$ cat config.mk
export PLATFORM = asap7
export DESIGN_NAME = pc_unit_flat
export DESIGN_NICKNAME = d
export VERILOG_FILES = /design/src/rtl/pc_pkg.sv /design/src/rtl/pc_unit_if.sv /design/src/rtl/pc_unit_ras_stack.sv /design/src/rtl/pc_unit.sv /design/src/flat_wrapper.sv
export SDC_FILE = /design/constraint.sdc
export NUM_CORES = 1
export LEC_CHECK = 0
export ABC_AREA = 1
export BUFFER_PORTS_ARGS = -buffer_cell BUFx2_ASAP7_75t_R
export CAP_MARGIN = 20
export CORE_MARGIN = 1.5
export CORE_UTILIZATION = 61
export CORNER = TC
export CTS_BUF_LIST = BUFx2_ASAP7_75t_R
export CTS_CLUSTER_SIZE = 24
export DETAILED_ROUTE_END_ITERATION = 16
export PLACE_DENSITY = 0.87
export RECOVER_POWER = 50
export SYNTH_ARGS = -nofsm -noshare
export SYNTH_HDL_FRONTEND = slang
export SYNTH_SLANG_ARGS = --single-unit
$ cat constraint.sdc
# times in ps, capacitances in fF
create_clock -name clk -period 440 [get_ports clk]
set_input_delay 66 -clock clk [delete_from_list [all_inputs] [get_ports clk]]
set_output_delay 66 -clock clk [all_outputs]
set_load 1 [all_outputs]
$ cat src/rtl/pc_pkg.sv
// Shared types and constants for the PC calculation unit and its return-address stack.
package pc_pkg;

  typedef enum logic [3:0] {
    NONE = 4'd0,
    JAL  = 4'd1,
    JALR = 4'd2,
    BEQ  = 4'd3,
    BNE  = 4'd4,
    BLT  = 4'd5,
    BGE  = 4'd6,
    BLTU = 4'd7,
    BGEU = 4'd8
  } branch_type_e;

  localparam int INSTR_BYTES = 4;

endpackage

$ cat src/rtl/pc_unit_if.sv
// Decoder/ALU-facing bundle of the PC unit: control and operands in, PC and RAS status out.
interface pc_unit_if
  import pc_pkg::*;
#(
  parameter int XLEN = 32
);
  logic              stall;
  branch_type_e      branch_type;
  logic              alu_zero;
  logic              alu_neg;
  logic              alu_ltu;
  logic [XLEN-1:0]   pc_offset;
  logic [XLEN-1:0]   target_pc;
  logic              is_call;
  logic              is_ret;
  logic [XLEN-1:0]   pc;
  logic [XLEN-1:0]   return_pc;
  logic              taken;
  logic [XLEN-1:0]   ras_top;
  logic              ras_valid;
  logic              ras_mispredict;
  logic              misaligned;

  modport master (
    output stall, branch_type, alu_zero, alu_neg, alu_ltu, pc_offset, target_pc, is_call, is_ret,
    input  pc, return_pc, taken, ras_top, ras_valid, ras_mispredict, misaligned
  );

  modport slave (
    input  stall, branch_type, alu_zero, alu_neg, alu_ltu, pc_offset, target_pc, is_call, is_ret,
    output pc, return_pc, taken, ras_top, ras_valid, ras_mispredict, misaligned
  );
endinterface

$ cat src/rtl/pc_unit_ras_stack.sv
// Circular return-address stack: a push on a full stack overwrites the oldest entry and
// the occupancy count saturates; push+pop together replaces the top entry.
module ras_stack #(
  parameter int XLEN      = 32,
  parameter int RAS_DEPTH = 4
) (
  input  logic            clk,
  input  logic            rstn,
  input  logic            push,
  input  logic            pop,
  input  logic [XLEN-1:0] din,
  output logic [XLEN-1:0] top,
  output logic            valid
);
  localparam int PTR_W = $clog2(RAS_DEPTH);
  localparam int CNT_W = $clog2(RAS_DEPTH + 1);

  logic [XLEN-1:0]  mem [RAS_DEPTH];
  logic [PTR_W-1:0] ptr;
  logic [PTR_W-1:0] top_idx;
  logic [CNT_W-1:0] cnt;

  assign top_idx = ptr - PTR_W'(1);
  assign valid   = (cnt != '0);
  assign top     = valid ? mem[top_idx] : '0;

  always_ff @(posedge clk or negedge rstn) begin
    if (!rstn) begin
      ptr <= '0;
      cnt <= '0;
      for (int i = 0; i < RAS_DEPTH; i++) mem[i] <= '0;
    end else if (push && pop) begin
      // An empty stack has no top to replace, so the replacement becomes a plain push.
      if (valid) begin
        mem[top_idx] <= din;
      end else begin
        mem[ptr] <= din;
        ptr      <= ptr + PTR_W'(1);
        cnt      <= CNT_W'(1);
      end
    end else if (push) begin
      mem[ptr] <= din;
      ptr      <= ptr + PTR_W'(1);
      if (cnt != CNT_W'(RAS_DEPTH)) cnt <= cnt + CNT_W'(1);
    end else if (pop && valid) begin
      ptr <= top_idx;
      cnt <= cnt - CNT_W'(1);
    end
  end
endmodule

$ cat src/rtl/pc_unit.sv
// Architectural PC register, next-PC selection and return-address prediction.
// Build option MISALIGN_TRAP_EN redirects misaligned taken targets to TRAP_VEC.
module pc_unit
  import pc_pkg::*;
#(
  parameter int              XLEN      = 32,
  parameter logic [XLEN-1:0] RESET_PC  = 32'h0000_0000,
  parameter int              RAS_DEPTH = 4,
  parameter logic [XLEN-1:0] TRAP_VEC  = 32'h0000_0100
) (
  input  logic     clk,
  input  logic     rstn,
  pc_unit_if.slave bus
);
  logic [XLEN-1:0] pc_q;
  logic [XLEN-1:0] return_pc;
  logic [XLEN-1:0] br_target;
  logic [XLEN-1:0] jalr_target;
  logic [XLEN-1:0] target;
  logic [XLEN-1:0] next_pc;
  logic            taken;
  logic            misaligned;
  logic            is_jal;
  logic            is_jalr;
  logic            ras_push;
  logic            ras_pop;
  logic            ras_upd;
  logic [XLEN-1:0] ras_top;
  logic            ras_valid;

  assign is_jal      = (bus.branch_type == JAL);
  assign is_jalr     = (bus.branch_type == JALR);
  assign return_pc   = pc_q + XLEN'(INSTR_BYTES);
  assign br_target   = pc_q + bus.pc_offset;
  assign jalr_target = {bus.target_pc[XLEN-1:1], 1'b0};
  assign target      = is_jalr ? jalr_target : br_target;

  always_comb begin
    taken = 1'b0;
    case (bus.branch_type)
      JAL, JALR: taken = 1'b1;
      BEQ:       taken = bus.alu_zero;
      BNE:       taken = !bus.alu_zero;
      BLT:       taken = bus.alu_neg;
      BGE:       taken = !bus.alu_neg;
      BLTU:      taken = bus.alu_ltu;
      BGEU:      taken = !bus.alu_ltu;
      default:   taken = 1'b0;
    endcase
  end

`ifdef MISALIGN_TRAP_EN
  assign misaligned = taken && (target[1:0] != 2'b00);
`else
  assign misaligned = 1'b0;
`endif

  assign next_pc = misaligned ? TRAP_VEC : (taken ? target : return_pc);

  always_ff @(posedge clk or negedge rstn) begin
    if (!rstn) pc_q <= RESET_PC;
    else if (!bus.stall) pc_q <= next_pc;
  end

  // A trapping jump never commits, so it must not disturb the return stack.
  assign ras_upd  = !bus.stall && !misaligned;
  assign ras_push = ras_upd && (is_jal || is_jalr) && bus.is_call;
  assign ras_pop  = ras_upd && is_jalr && bus.is_ret;

  ras_stack #(
    .XLEN      (XLEN),
    .RAS_DEPTH (RAS_DEPTH)
  ) u_ras (
    .clk   (clk),
    .rstn  (rstn),
    .push  (ras_push),
    .pop   (ras_pop),
    .din   (return_pc),
    .top   (ras_top),
    .valid (ras_valid)
  );

  assign bus.pc             = pc_q;
  assign bus.return_pc      = return_pc;
  assign bus.taken          = taken;
  assign bus.ras_top        = ras_top;
  assign bus.ras_valid      = ras_valid;
  assign bus.ras_mispredict = is_jalr && bus.is_ret && ras_valid && (ras_top != jalr_target);
  assign bus.misaligned     = misaligned;
endmodule

$ cat src/flat_wrapper.sv
// flat-port wrapper written by rule: the top's interface ports become plain ports
module pc_unit_flat import pc_pkg::*;
#(
  parameter int              XLEN      = 32,
  parameter logic [XLEN-1:0] RESET_PC  = 32'h0000_0000,
  parameter int              RAS_DEPTH = 4,
  parameter logic [XLEN-1:0] TRAP_VEC  = 32'h0000_0100
)
  (clk, rstn, bus_stall, bus_branch_type, bus_alu_zero, bus_alu_neg, bus_alu_ltu, bus_pc_offset, bus_target_pc, bus_is_call, bus_is_ret, bus_pc, bus_return_pc, bus_taken, bus_ras_top, bus_ras_valid, bus_ras_mispredict, bus_misaligned);
  pc_unit_if #(.XLEN(XLEN)) bus_i ();
  input  logic clk;
  input  logic rstn;
  input wire logic [$bits(bus_i.stall)-1:0] bus_stall;
  input wire logic [$bits(bus_i.branch_type)-1:0] bus_branch_type;
  input wire logic [$bits(bus_i.alu_zero)-1:0] bus_alu_zero;
  input wire logic [$bits(bus_i.alu_neg)-1:0] bus_alu_neg;
  input wire logic [$bits(bus_i.alu_ltu)-1:0] bus_alu_ltu;
  input wire logic [$bits(bus_i.pc_offset)-1:0] bus_pc_offset;
  input wire logic [$bits(bus_i.target_pc)-1:0] bus_target_pc;
  input wire logic [$bits(bus_i.is_call)-1:0] bus_is_call;
  input wire logic [$bits(bus_i.is_ret)-1:0] bus_is_ret;
  output wire logic [$bits(bus_i.pc)-1:0] bus_pc;
  output wire logic [$bits(bus_i.return_pc)-1:0] bus_return_pc;
  output wire logic [$bits(bus_i.taken)-1:0] bus_taken;
  output wire logic [$bits(bus_i.ras_top)-1:0] bus_ras_top;
  output wire logic [$bits(bus_i.ras_valid)-1:0] bus_ras_valid;
  output wire logic [$bits(bus_i.ras_mispredict)-1:0] bus_ras_mispredict;
  output wire logic [$bits(bus_i.misaligned)-1:0] bus_misaligned;
  assign bus_i.stall = bus_stall;
  assign bus_i.branch_type = bus_branch_type;
  assign bus_i.alu_zero = bus_alu_zero;
  assign bus_i.alu_neg = bus_alu_neg;
  assign bus_i.alu_ltu = bus_alu_ltu;
  assign bus_i.pc_offset = bus_pc_offset;
  assign bus_i.target_pc = bus_target_pc;
  assign bus_i.is_call = bus_is_call;
  assign bus_i.is_ret = bus_is_ret;
  assign bus_pc = bus_i.pc;
  assign bus_return_pc = bus_i.return_pc;
  assign bus_taken = bus_i.taken;
  assign bus_ras_top = bus_i.ras_top;
  assign bus_ras_valid = bus_i.ras_valid;
  assign bus_ras_mispredict = bus_i.ras_mispredict;
  assign bus_misaligned = bus_i.misaligned;
  pc_unit #(.XLEN(XLEN), .RESET_PC(RESET_PC), .RAS_DEPTH(RAS_DEPTH), .TRAP_VEC(TRAP_VEC)) u_core (.clk(clk), .rstn(rstn), .bus(bus_i));
endmodule
# ---- Yosys cells after proc, flatten, opt, wreduce, memory -nomap -nowiden
# Index checks and enable logic that the tools add are counted.
dict set report word_totals {
  input_bits 76
  regBits 165
  elab_cells 78
}
dict set report classes {
  muxes 25
  n_reduce_logical 22
  magnitude_cmp 4
  add_sub_neg 6
  bitwise 2
  n_eq_ne 12
}
# cell n
set op_table {}
lappend op_table {{128-bit 2-to-1 mux} 3}
lappend op_table {{128-bit bitwise mux} 2}
lappend op_table {{32-bit 2-to-1 mux} 7}
lappend op_table {{32-bit demux with 2-bit select} 2}
lappend op_table {{32-bit binary-select mux with 2-bit select} 1}
lappend op_table {{32-bit by 3-bit adder with 32-bit output (second input constant)} 1}
lappend op_table {{32-bit adder} 1}
lappend op_table {{32-bit inequality test} 1}
lappend op_table {{4-bit by 3-bit equality test with 1-bit output (second input constant)} 4}
lappend op_table {{3-bit 2-to-1 mux} 5}
lappend op_table {{1-bit logical AND} 11}
lappend op_table {{4-bit by 2-bit equality test with 1-bit output (second input constant)} 2}
lappend op_table {{2-bit 2-to-1 mux} 4}
lappend op_table {{1-bit one-hot mux with 7 select lines} 1}
lappend op_table {{3-bit >= comparator (second input constant)} 2}
lappend op_table {{3-bit by 1-bit < comparator with 1-bit output (second input constant)} 2}
lappend op_table {{2-bit NOT with 3-bit output} 2}
lappend op_table {{3-bit nonzero test} 2}
lappend op_table {{4-bit by 1-bit equality test with 1-bit output (second input constant)} 1}
lappend op_table {{4-bit equality test (second input constant)} 1}
lappend op_table {{1-bit zero test} 4}
lappend op_table {{3-bit by 1-bit adder with 3-bit output (second input constant)} 1}
lappend op_table {{3-bit by 1-bit inequality test with 1-bit output (second input constant)} 1}
lappend op_table {{3-bit inequality test (second input constant)} 1}
lappend op_table {{9 further kinds} 9}

# ---- Longest topological paths before layout
# Gate-level depths: netlist of run 1.
dict set report logic_depth {
  ltp_word 9
  ltp_mapped 13
}

# ---- Hierarchy
# Synthesis of run 1 repeated with hierarchy kept, for this count alone.
dict set report unflattened {
  cells_unflattened 1700
  hier_area_um2 228.877
}
# module area_each_um2 n_inst cells_each seq_area_each_um2
set by_module_without_submodules {}
lappend by_module_without_submodules {ras_stack 132.211 1 857 50.418}
lappend by_module_without_submodules {pc_unit 96.665 1 843 12.131}

# ---- Worst setup path before layout of run 1
# Ideal clock, no wire load.
dict set report synth_path {
  path_type {register to output}
  startpoint {register u_core.u_ras.ptr[0]}
  endpoint {output port bus_ras_mispredict}
  arrival_time_ps 311.7
  slack_ps 62.3
  stages_incl_launch_ff 11
  path_buffers 1
  required_ps 374.0
  path_cell_list {DFFASRHQNx1 INVx1 NOR2x2 BUFx2 AOI22x1 AOI21x1 XOR2x2 AND4x1 NAND2x1 NOR2x1 AOI21x1}
}
dict set report synth_between {
  elab_chain_cells 8
}
# element line_no
set synth_rtl {}
lappend synth_rtl {{from (decl)} pc_unit_ras_stack.sv:19} ;# logic [PTR_W-1:0] ptr;
lappend synth_rtl {{from (signal assigned)} pc_unit_ras_stack.sv:38} ;# ptr <= ptr + PTR_W'(1);
lappend synth_rtl {{from (signal assigned)} pc_unit_ras_stack.sv:43} ;# ptr <= ptr + PTR_W'(1);
lappend synth_rtl {{from (signal assigned)} pc_unit_ras_stack.sv:46} ;# ptr <= top_idx;
lappend synth_rtl {{2-bit by 1-bit subtractor with 2-bit output} pc_unit_ras_stack.sv:23} ;# assign top_idx = ptr - PTR_W'(1);
lappend synth_rtl {{2-bit NOT with 3-bit output (implied by the code)} pc_unit_ras_stack.sv:25} ;# assign top = valid ? mem[top_idx] : '0;
lappend synth_rtl {{32-bit binary-select mux with 2-bit select} pc_unit_ras_stack.sv:25}
lappend synth_rtl {{32-bit 2-to-1 mux (implied by the code) (2 in a row)} pc_unit_ras_stack.sv:25}
lappend synth_rtl {{32-bit 2-to-1 mux} pc_unit_ras_stack.sv:25}
lappend synth_rtl {{named net bus_ras_top[6]} flat_wrapper.sv:25} ;# output wire logic [$bits(bus_i.ras_top)-1:0] bus_ras_top;
lappend synth_rtl {{32-bit inequality test} pc_unit.sv:88} ;# assign bus.ras_mispredict = is_jalr && bus.is_ret && ras_valid && (ras_top != jalr_target);
lappend synth_rtl {{1-bit logical AND} pc_unit.sv:88}
lappend synth_rtl {{to (decl)} flat_wrapper.sv:27} ;# output wire logic [$bits(bus_i.ras_mispredict)-1:0] bus_ras_mispredict;
# The timed path passes the listed nets, and every way through them passes these cells. The select of a mux whose other input is x is not followed.

# ---- Worst setup path in the final report of run 1
dict set report layout_path {
  startpoint {register u_core.u_ras.ptr[0]}
  endpoint {output port bus_ras_mispredict}
}
dict set report layout_between {
  elab_chain_cells 8
}
# element line_no
set layout_rtl {}
lappend layout_rtl {{2-bit by 1-bit subtractor with 2-bit output} pc_unit_ras_stack.sv:23}
lappend layout_rtl {{2-bit NOT with 3-bit output (implied by the code)} pc_unit_ras_stack.sv:25}
lappend layout_rtl {{32-bit binary-select mux with 2-bit select} pc_unit_ras_stack.sv:25}
lappend layout_rtl {{32-bit 2-to-1 mux (implied by the code) (2 in a row)} pc_unit_ras_stack.sv:25}
lappend layout_rtl {{32-bit 2-to-1 mux} pc_unit_ras_stack.sv:25}
lappend layout_rtl {{32-bit inequality test} pc_unit.sv:88}
lappend layout_rtl {{1-bit logical AND} pc_unit.sv:88}
# Every way passes these cells. The select of a mux whose other input is x is not followed.

==> impl_metrics.py, run 1 <==
metrics = {
    "placement": {
        "routabilityCongestion": 0.6173,
        "dp_hpwl_um": 3931,
        "dp.cells": 2005,
        "io_buffers": 173,
        "place_area_um2": 219.6,
    },
    "cells_and_area": {
        "design.final.nets": 2027,
        "instances_no_fill": 2094,
        "fin_util": 0.7149,
        "syn_to_final_growth_pct": 15.68,
        "antenna_cells": 0,
        "n_fill_cell": 1554,
        "final_area_um2": 229.1,
        "drive_gt1_frac": 0.3165,
        "layout_commonest_cell": "INVx1",
        "mostFrequentLayoutCells": "INVx1, BUFx2, DFFASRHQNx1, TIEHIx1, AO21x1",
    },
    "synthesis": {
        "synth-seq-area-share": 0.3159,
        "syn_area_per_cell_um2": 0.1261,
        "async_flop_share": 1.000,
        "netlist_area_um2": 198.0,
        "ys_top_cells_by_area": "DFFASRHQNx1, AOI21x1, AO21x1, OAI21x1, NOR2x1",
        "synth-seq-cells": 165,
        "ys_warn_count": 1,
        "synth.distinct_cells": 40,
        "yosysTopAreaCell": "DFFASRHQNx1",
        "synth.top_cell.area_share": 0.3159,
        "synth_ff_type": "DFFASRHQNx1",
        "synth_cells": 1571,
    },
    "sta": {
        "max_slew.worst_pin.slew_ps": 392.0,
        "fin_crit_sh": 1.147,
        "setup_tns_ps": -267.1,
        "setup_ws_ps": -64.61,
        "hold_violations": 0,
        "fmax_ghz": 1.982,
        "maxSlewViolCount": 90,
        "min_period_ps": 504.6,
        "setup_viol": 15,
        "timing.slew.headroom": -0.2250,
        "finalClockSkew_ps": 9.352,
        "hold_slack_ps": 8.329,
        "rsz0062_at_grt": "yes",
    },
    "global_routing": {
        "grt_pass1_vias": 14198,
        "overflow": 0,
        "grt.total_usage": 0.1391,
        "grt_pass1_wl_um": 7700,
        "grt_max_degree": 90,
    },
    "flow_run": {
        "drv_cap": 0,
    },
    "clocking": {
        "clkTransAtPathRegs_ps": 47,
        "h-tree-depth": 4,
        "cts_tree": "built",
        "clockRootBuffer": "BUFx2",
        "clockBufferDepth": 2,
        "insertion_delay_ps": 92,
        "cts_made_buffers": 17,
        "cts_sinks": 165,
    },
    "pwr": {
        "power_frac_comb": 0.682,
        "switching_share": 0.4621,
        "seqPwrFrac": 0.249,
        "switching_power_w": 0.001488,
        "p_leak_nw": 165.3,
        "power_density_nw_per_um2": 14050,
        "vdd_drop_max_mv": 4.307,
        "p_int_w": 0.001732,
        "clockPowerShare": 0.069,
    },
    "worst_hold_path": {
        "min_path_type": "in -> reg",
    },
    "route": {
        "vias_per_cell": 7.563,
        "drc": 0,
        "dr.first_iter.drc_count": 312,
        "dr.pass1.iters": 4,
        "totalWireLength_um": 5128,
        "wl_per_cell_um": 2.449,
        "drtAntennaViolNets": 0,
        "vias": 15837,
    },
    "worst_setup_path": {
        "critPathMaxStageDelay_ps": 85,
        "critPathKind": "reg -> out",
        "arrival_ps": 439,
        "worstPathRequired_ps": 374,
        "path_max_fanout": 7,
        "path_cells": "BUFx3, NOR2x2, BUFx16f, AOI22x1, AOI21x1, XNOR2x2, AND4x1, NAND2x1, NOR2x1, AOI21x1, BUFx3",
        "cpMaxStageDelayCell": "DFFASRHQNx1",
        "crit_path_end_kind": "primary output",
        "start_kind": "flop",
    },
    "outcome": {
        "violations": "slew limit, setup timing",
        "status": "finished with violations",
    },
    "die": {
        "io_pins": 176,
        "fp-row-count": 66,
        "fp.dieW_um": 21.02,
        "core_um2": 320.4,
        "initial_core_util": 0.6180,
        "die_area_um2": 441.7,
        "die_h_um": 21.02,
    },
}
power by group through the flow:
stage                     Combinational, W  Sequential (W)  Clock, W
after floorplan                    0.00167        0.000800         0
after global placement             0.00203        0.000823         0
after detailed placement           0.00205        0.000828         0
after CTS                          0.00216        0.000798  0.000220
after global routing               0.00228        0.000808  0.000233
final                              0.00220        0.000800  0.000223
sequential cells by signal, summed over array words and instances, names as in the netlist:
name / count
u_core.u_ras.mem: 128
u_core.bus.pc: 32
u_core.u_ras.cnt: 3
u_core.u_ras.ptr: 2
what timing repair did:
action / CTS / global route
pin swaps: 37 / 35
endpoints found under the hold margin: 18 / 0
setup buffers: 35 / 15
endpoints found under the setup margin: 18 / 19
hold buffers: 3 / 0
resized for setup: 37 / 16
gates cloned: 4 / 1
worst max-delay path: cells and delay by family, from the launching register on:
kind,cells,cell delay (ps)
xor gates and xnor gates,1,42
buffers and inverters,3,81
DFF,1,85
and+or+nand+nor,4,78
AOI/OAI and AO/OA,3,54
routing by layer:
| metal | GRT usage | up-vias | routed length, µm |
|---|---|---|---|
| M5 | 0.03323 | 0 | 209 |
| M3 | 0.2894 | 1484 | 2546 |
| M6 | 0 | 0 | 0 |
| M4 | 0.04845 | 186 | 911 |
| M1 | - | 5692 | - |
| M7 | 0 | - | 0 |
| M2 | 0.3076 | 8475 | 1460 |
area by class of cell:
| type | instances | area, µm² | area share |
|---|---|---|---|
| clock buffer | 17 | 1.239 | 0.005410 |
| clock inverter | 14 | 1.108 | 0.004837 |
| inverter | 236 | 10.53 | 0.04595 |
| multi-input combinational | 1086 | 118.6 | 0.5178 |
| sequential | 165 | 62.55 | 0.2730 |
| tap | 132 | 3.849 | 0.01680 |
| tie | 166 | 7.261 | 0.03170 |
| timing repair buffer | 278 | 23.94 | 0.1045 |
per-stage QoR:
| stage | worst slack [ps] | power [W] |
|---|---|---|
| after floorplan | 62.29 | 0.002472 |
| after global placement | 29.00 | 0.002850 |
| after detailed placement | 24.18 | 0.002883 |
| after CTS | -62.21 | 0.003179 |
| after global routing | -79.83 | 0.003326 |
| final | -64.61 | 0.003220 |
path summary, 6_finish.rpt:
path,to,start,slack [ps],depth (start not counted)
max,bus_ras_mispredict,u_core.u_ras.ptr[0],-65,11
min in group asynchronous,u_core.u_ras.mem[100],rstn,16,3
min reg2reg,u_core.u_ras.cnt[1],u_core.u_ras.cnt[1],66,1
max reg2reg,u_core.u_ras.mem[85],u_core.u_ras.cnt[1],15,9
min,u_core.bus.pc[3],bus_target_pc[3],8,4
max in group asynchronous,u_core.u_ras.mem[35],rstn,264,3
cells by family (layout without fill, tap and decap cells):
group                      Yosys count  in the layout  share of synthesized area
other                                2            166                  0.0004418
xor gates and xnor gates           107            107                    0.08666
AOI/OAI and AO/OA                  554            554                     0.3066
buffers and inverters              318            545                    0.08879
adders and majority gates            2              2                   0.001693
and+or+nand+nor                    423            423                     0.2000
DFF                                165            165                     0.3159
synth_stat cells, types with 34 or more instances:
| cell type | count |
|---|---|
| AND3x1 | 34 |
| XNOR2x2 | 56 |
| NOR2x1 | 127 |
| DFFASRHQNx1 | 165 |
| AOI22x1 | 64 |
| OAI21x1 | 99 |
| AO21x1 | 164 |
| XOR2x2 | 51 |
| INVx1 | 220 |
| NAND2x1 | 123 |
| AOI21x1 | 149 |
| AND2x2 | 83 |
| OA21x2 | 64 |
| BUFx2 | 56 |
Note: power is estimated with default switching activity, not from simulation.
==> run 2: changes to the inputs <==
--- a/config.mk
+++ b/config.mk
@@ -16,6 +16,7 @@
 export DETAILED_ROUTE_END_ITERATION = 16
 export PLACE_DENSITY = 0.87
 export RECOVER_POWER = 50
+export SKIP_LAST_GASP = 1
 export SYNTH_ARGS = -nofsm -noshare
 export SYNTH_HDL_FRONTEND = slang
 export SYNTH_SLANG_ARGS = --single-unit
==> run 2 against run 1 <==
The run still ends with slew limit, setup timing unresolved. Register-to-register slack about the same. Setup slack improved by 0.32 ps. Count of clock-buffer cells in the layout unchanged. Power about the same. Flip-flop and latch count unchanged. Clock skew increased by 0.97 ps. Largest cell class unchanged. Highest routed layer unchanged.
==> impl_metrics.py, run 2 (synthesis gave the netlist of run 1 again) <==
metrics = {
    "sta": {
        "fmax_ghz": 1.983,
        "setup_ws_ps": -64.29,
        "setup_tns_ps": -252.4,
        "max_slew.worst_pin.slew_ps": 396.4,
        "timing.slew.headroom": -0.2388,
        "min_period_ps": 504.3,
        "maxSlewViolCount": 90,
        "finalClockSkew_ps": 10.33,
        "fin_crit_sh": 1.146,
        "setup_viol": 16,
        "rsz0062_at_grt": "yes",
        "hold_slack_ps": 8.622,
        "hold_violations": 0,
    },
    "cells_and_area": {
        "final_area_um2": 229.0,
        "drive_gt1_frac": 0.3165,
        "largest_register": "u_core.u_ras.mem",
        "n_fill_cell": 1555,
        "design.final.nets": 2027,
        "antenna_cells": 0,
        "register_area_um2": 62.55,
        "syn_to_final_growth_pct": 15.65,
        "mostFrequentLayoutCells": "INVx1, BUFx2, DFFASRHQNx1, TIEHIx1, AO21x1",
        "multiInputGateArea_um2": 118.6,
        "layout_commonest_cell": "INVx1",
        "largest_reg_flops": 128,
    },
    "route": {
        "wl_per_cell_um": 2.445,
        "drc": 0,
        "wl_m2_um": 1459,
        "dr.first_iter.drc_count": 333,
        "vias": 15789,
        "m4_wirelength_um": 898,
        "vias_per_cell": 7.540,
        "dr.pass1.iters": 4,
        "m3_length_um": 2553,
        "totalWireLength_um": 5120,
        "drtAntennaViolNets": 0,
    },
    "placement": {
        "routabilityCongestion": 0.6173,
        "dp_hpwl_um": 3931,
        "place_area_um2": 219.6,
        "io_buffers": 173,
    },
    "die": {
        "fp.dieW_um": 21.02,
        "die_h_um": 21.02,
        "io_pins": 176,
        "initial_core_util": 0.6180,
        "fp-row-count": 66,
        "die_area_um2": 441.7,
        "core_um2": 320.4,
    },
    "clocking": {
        "clockRootBuffer": "BUFx2",
        "clkTransAtPathRegs_ps": 47,
        "h-tree-depth": 4,
        "cts_sinks": 165,
        "cts_tree": "built",
        "cts_made_buffers": 17,
        "clockBufferDepth": 2,
        "insertion_delay_ps": 92,
    },
    "global_routing": {
        "grt.total_usage": 0.1392,
        "grt_max_degree": 90,
        "overflow": 0,
        "grt_pass1_vias": 14197,
        "grt_pass1_wl_um": 7703,
    },
    "outcome": {
        "status": "finished with violations",
        "violations": "slew limit, setup timing",
    },
    "worst_setup_path": {
        "worstPathRequired_ps": 374,
        "arrival_ps": 438,
        "rrSetupSlack_ps": 15,
        "path_max_fanout": 7,
        "worstReg2RegEnd": "u_core.u_ras.mem[85]",
        "crit_path_end_kind": "primary output",
        "critPathMaxStageDelay_ps": 85,
        "rr_worst_depth": 9,
        "cpMaxStageDelayCell": "DFFASRHQNx1",
        "reg2reg_from": "u_core.u_ras.cnt[1]",
        "critPathKind": "reg -> out",
        "start_kind": "flop",
        "path_cells": "BUFx3, NOR2x2, BUFx16f, AOI22x1, AOI21x1, XNOR2x2, AND4x1, NAND2x1, NOR2x1, AOI21x1, BUFx3",
    },
    "worst_hold_path": {
        "min_to": "u_core.bus.pc[3]",
        "min_path_type": "in -> reg",
        "hp-start": "bus_target_pc[3]",
        "hold_path_depth": 4,
    },
    "flow_run": {
        "drv_cap": 0,
    },
    "pwr": {
        "p_leak_nw": 165.1,
        "power_density_nw_per_um2": 14060,
        "vdd_drop_max_mv": 4.296,
    },
}
[run 2: cell count changes in the layout (fill, tap and decap cells not counted)]
cell    change
BUFx2       +2
BUFx6f      -1
BUFx3       -2
BUFx4f      +1
[run 2: metrics by stage]
step | utilization | worst slack, ps | power (W) | std cells
final | 0.7147 | -64.29 | 0.003220 | 2094
after global routing | 0.7147 | -80.08 | 0.003324 | 2094
after CTS | 0.7093 | -62.21 | 0.003177 | 2078
after detailed placement | 0.6853 | 24.18 | 0.002883 | 2005
after global placement | 0.6853 | 29.00 | 0.002850 | 2005
after floorplan | - | 62.29 | 0.002472 | 1735
[run 2: layout make-up]
type,count,area share
multi-input cells,1086,0.5179
flip-flops and latches,165,0.2731
repair buffers,278,0.1043
inverters,236,0.04596
tie cells,166,0.03170
well taps,132,0.01681
clock buffers,17,0.005411
clock inverters,14,0.004838
[run 2: worst max-delay path, delay by kind of cell (launching register included)]
kind | cells | cell delay, ps
flops | 1 | 85
compound gates | 3 | 54
simple gates | 4 | 78
xor+xnor | 1 | 41
buf+inv | 3 | 81
[run 2: metal layers]
layer / GRT usage / vias to the layer above / share of wire
M7: 0 / - / 0
M3: 0.2893 / 1479 / 0.50
M4: 0.04845 / 190 / 0.18
M2: 0.3078 / 8428 / 0.28
M5: 0.03342 / 0 / 0.041
M6: 0 / 0 / 0
M1: - / 5692 / -
[run 2: power breakdown]
part | switching (W) | internal (W)
Combinational | 0.00120 | 0.000992
Sequential | 0.000115 | 0.000685
Clock | 0.000171 | 0.0000533
[run 2: repair_timing]
action	in CTS	in global routing
pin swaps	37	34
hold endpoints to repair	18	0
setup buffers	35	15
setup endpoints to repair	18	19
gates resized for setup	32	18
hold buffers	3	0
cloned	4	1
[run 2: worst max-delay path by stage]
stage                              end  slack (ps)                 from
finish              bus_ras_mispredict         -64  u_core.u_ras.ptr[0]
global route        bus_ras_mispredict         -80  u_core.u_ras.ptr[0]
CTS                 bus_ras_mispredict         -62  u_core.u_ras.ptr[0]
detailed placement  bus_ras_mispredict          24  u_core.u_ras.ptr[0]
global placement    bus_ras_mispredict          29  u_core.u_ras.ptr[0]
floorplan           bus_ras_mispredict          62  u_core.u_ras.ptr[0]
==> run 3: changes to the inputs <==
--- a/config.mk
+++ b/config.mk
@@ -6,7 +6,7 @@
 export NUM_CORES = 1
 export LEC_CHECK = 0
 export ABC_AREA = 1
-export BUFFER_PORTS_ARGS = -buffer_cell BUFx2_ASAP7_75t_R
+export BUFFER_PORTS_ARGS = -buffer_cell BUFx3_ASAP7_75t_R
 export CAP_MARGIN = 20
 export CORE_MARGIN = 1.5
 export CORE_UTILIZATION = 61
==> run 3 against run 2 <==
The run still ends with slew limit, setup timing unresolved. Flip-flop and latch count stayed put. Count of clock-buffer cells in the layout grew 1. Wire length up 1.1%. Die area is the same. Via count grew 1.1%. Core utilization grew 1.5 points. Global-route usage shrank 0.099 points. Worst hold slack lost 1.7 ps. Sequential share of layout area decreased by 0.55 points. Critical path type unchanged. Largest cell class unchanged.
==> impl_metrics.py, run 3 (synthesis gave the netlist of run 1 again) <==
metrics = {
    "cells_and_area": {
        "antenna_cells": 0,
        "mostFrequentLayoutCells": "BUFx3, INVx1, DFFASRHQNx1, TIEHIx1, AO21x1",
        "drive_gt1_frac": 0.3248,
        "largest_register": "u_core.u_ras.mem",
        "fin_util": 0.7294,
        "syn_to_final_growth_pct": 18.03,
        "design.final.nets": 2050,
        "layout_commonest_cell": "BUFx3",
        "largest_reg_flops": 128,
    },
    "route": {
        "vias_per_cell": 7.540,
        "wl_per_cell_um": 2.444,
        "totalWireLength_um": 5177,
        "dr.pass1.iters": 5,
        "drtAntennaViolNets": 0,
        "drc": 0,
        "dr.first_iter.drc_count": 395,
        "vias": 15969,
    },
    "clocking": {
        "cts_tree": "built",
        "insertion_delay_ps": 92,
        "cts_made_buffers": 17,
        "clockBufferDepth": 2,
        "clkTransAtPathRegs_ps": 49,
        "clockRootBuffer": "BUFx2",
        "cts_sinks": 165,
        "h-tree-depth": 4,
    },
    "global_routing": {
        "grt_pass1_wl_um": 7655,
        "grt_max_degree": 75,
        "grt.total_usage": 0.1382,
        "grt_pass1_vias": 13958,
        "overflow": 0,
    },
    "sta": {
        "timing.slew.headroom": -0.08628,
        "max_slew.worst_pin.slew_ps": 347.6,
        "fmax_ghz": 1.945,
        "finalClockSkew_ps": 9.906,
        "fin_crit_sh": 1.169,
        "setup_ws_ps": -74.26,
        "hold_violations": 0,
        "setup_tns_ps": -312.9,
        "min_period_ps": 514.3,
        "setup_viol": 13,
        "maxSlewViolCount": 75,
        "rsz0062_at_grt": "yes",
    },
    "pwr": {
        "p_int_w": 0.001817,
        "vdd_drop_max_mv": 4.665,
        "power_frac_comb": 0.689,
        "switching_share": 0.4534,
        "clockPowerShare": 0.071,
        "power_density_nw_per_um2": 14220,
        "switching_power_w": 0.001507,
        "p_leak_nw": 173.2,
        "seqPwrFrac": 0.240,
    },
    "outcome": {
        "violations": "slew limit, setup timing",
        "status": "finished with violations",
    },
    "worst_setup_path": {
        "worst-path-buf-inv": 3,
        "crit_path_end_kind": "primary output",
        "path_max_fanout": 12,
        "cpMaxStageDelayCell": "DFFASRHQNx1",
        "path_delay_family": "flip-flops",
        "path_cells": "BUFx3, NOR2x2, BUFx12f, AOI22x1, AOI21x1, XNOR2x2, AND4x1, NAND2x1, NOR2x1, AOI21x1, BUFx3",
        "critPathKind": "reg -> out",
        "worstPathRequired_ps": 374,
        "critPathMaxStageDelay_ps": 87,
        "arrival_ps": 448,
        "start_kind": "flop",
    },
    "die": {
        "initial_core_util": 0.6180,
        "fp-row-count": 66,
        "die_h_um": 21.02,
        "io_pins": 176,
        "fp.dieW_um": 21.02,
        "die_area_um2": 441.7,
        "core_um2": 320.4,
    },
    "worst_hold_path": {
        "min_path_type": "in -> reg",
    },
    "placement": {
        "dp_hpwl_um": 3842,
        "io_buffers": 173,
        "routabilityCongestion": 0.6064,
    },
    "flow_run": {
        "drv_cap": 0,
    },
}
run 3: per-layer routing:
layer / global-route usage / up-vias / routed length, µm
M5: 0.03001 / 0 / 177
M2: 0.3164 / 8545 / 1499
M1: - / 5739 / -
M3: 0.2866 / 1490 / 2608
M7: 0 / - / 0
M4: 0.04048 / 195 / 891
M6: 0 / 0 / 0
run 3: power groups by stage:
| stage | clock, W | sequential, W | combinational (W) |
|---|---|---|---|
| floorplan | 0 | 0.000800 | 0.00167 |
| global placement | 0 | 0.000823 | 0.00208 |
| detailed placement | 0 | 0.000827 | 0.00210 |
| CTS | 0.000233 | 0.000797 | 0.00217 |
| global route | 0.000247 | 0.000808 | 0.00238 |
| finish | 0.000236 | 0.000798 | 0.00229 |
run 3: tightest hold or removal path, stage by stage:
cell and delay, ps:
BUFx3 19, OAI21x1 13, AO21x1 17, AOI21x1 9
run 3: worst paths after layout:
check / start / to / slack (ps) / cells past startpoint
setup reg to reg: u_core.bus.pc[0] / u_core.bus.pc[14] / 30 / 12
setup / recovery: u_core.u_ras.ptr[1] / bus_ras_mispredict / -74 / 11
hold reg to reg: u_core.u_ras.cnt[1] / u_core.u_ras.cnt[1] / 66 / 1
min in group asynchronous: rstn / u_core.u_ras.mem[100] / 43 / 3
hold / removal: bus_target_pc[10] / u_core.bus.pc[10] / 7 / 4
max in group asynchronous: rstn / u_core.u_ras.mem[53] / 136 / 4
run 3: area by class of cell:
cell class                 instances  area, µm²
multi-input combinational       1086      118.4
fill                            1562      86.71
sequential                       165      62.55
timing repair buffer             301      27.92
inverter                         236      10.56
tie                              166      7.261
tap                              132      3.849
clock inverter                    14      1.895
clock buffer                      18      1.312
run 3: timing repair:
item                                    CTS  global route
endpoints found under the setup margin   20            20
cloned                                    0             3
pin swaps                                16            50
resized for setup                        15            21
hold buffers                              2             8
setup buffers                            36            40
endpoints found under the hold margin    42             8
run 3: per-stage QoR:
stage	setup slack (ps)	total power [W]	cells	hold slack [ps]	area, µm²
6_report	-74.26	0.003324	2118	6.931	233.7
3_3_place_gp	29.25	0.002901	1997	66.36	221.4
3_5_place_dp	26.91	0.002927	1997	67.39	221.4
2_1_floorplan	62.29	0.002472	1735	44.84	205.2
5_1_grt	-83.77	0.003435	2118	-0.2027	233.7
4_1_cts	-57.30	0.003204	2067	2.462	228.7
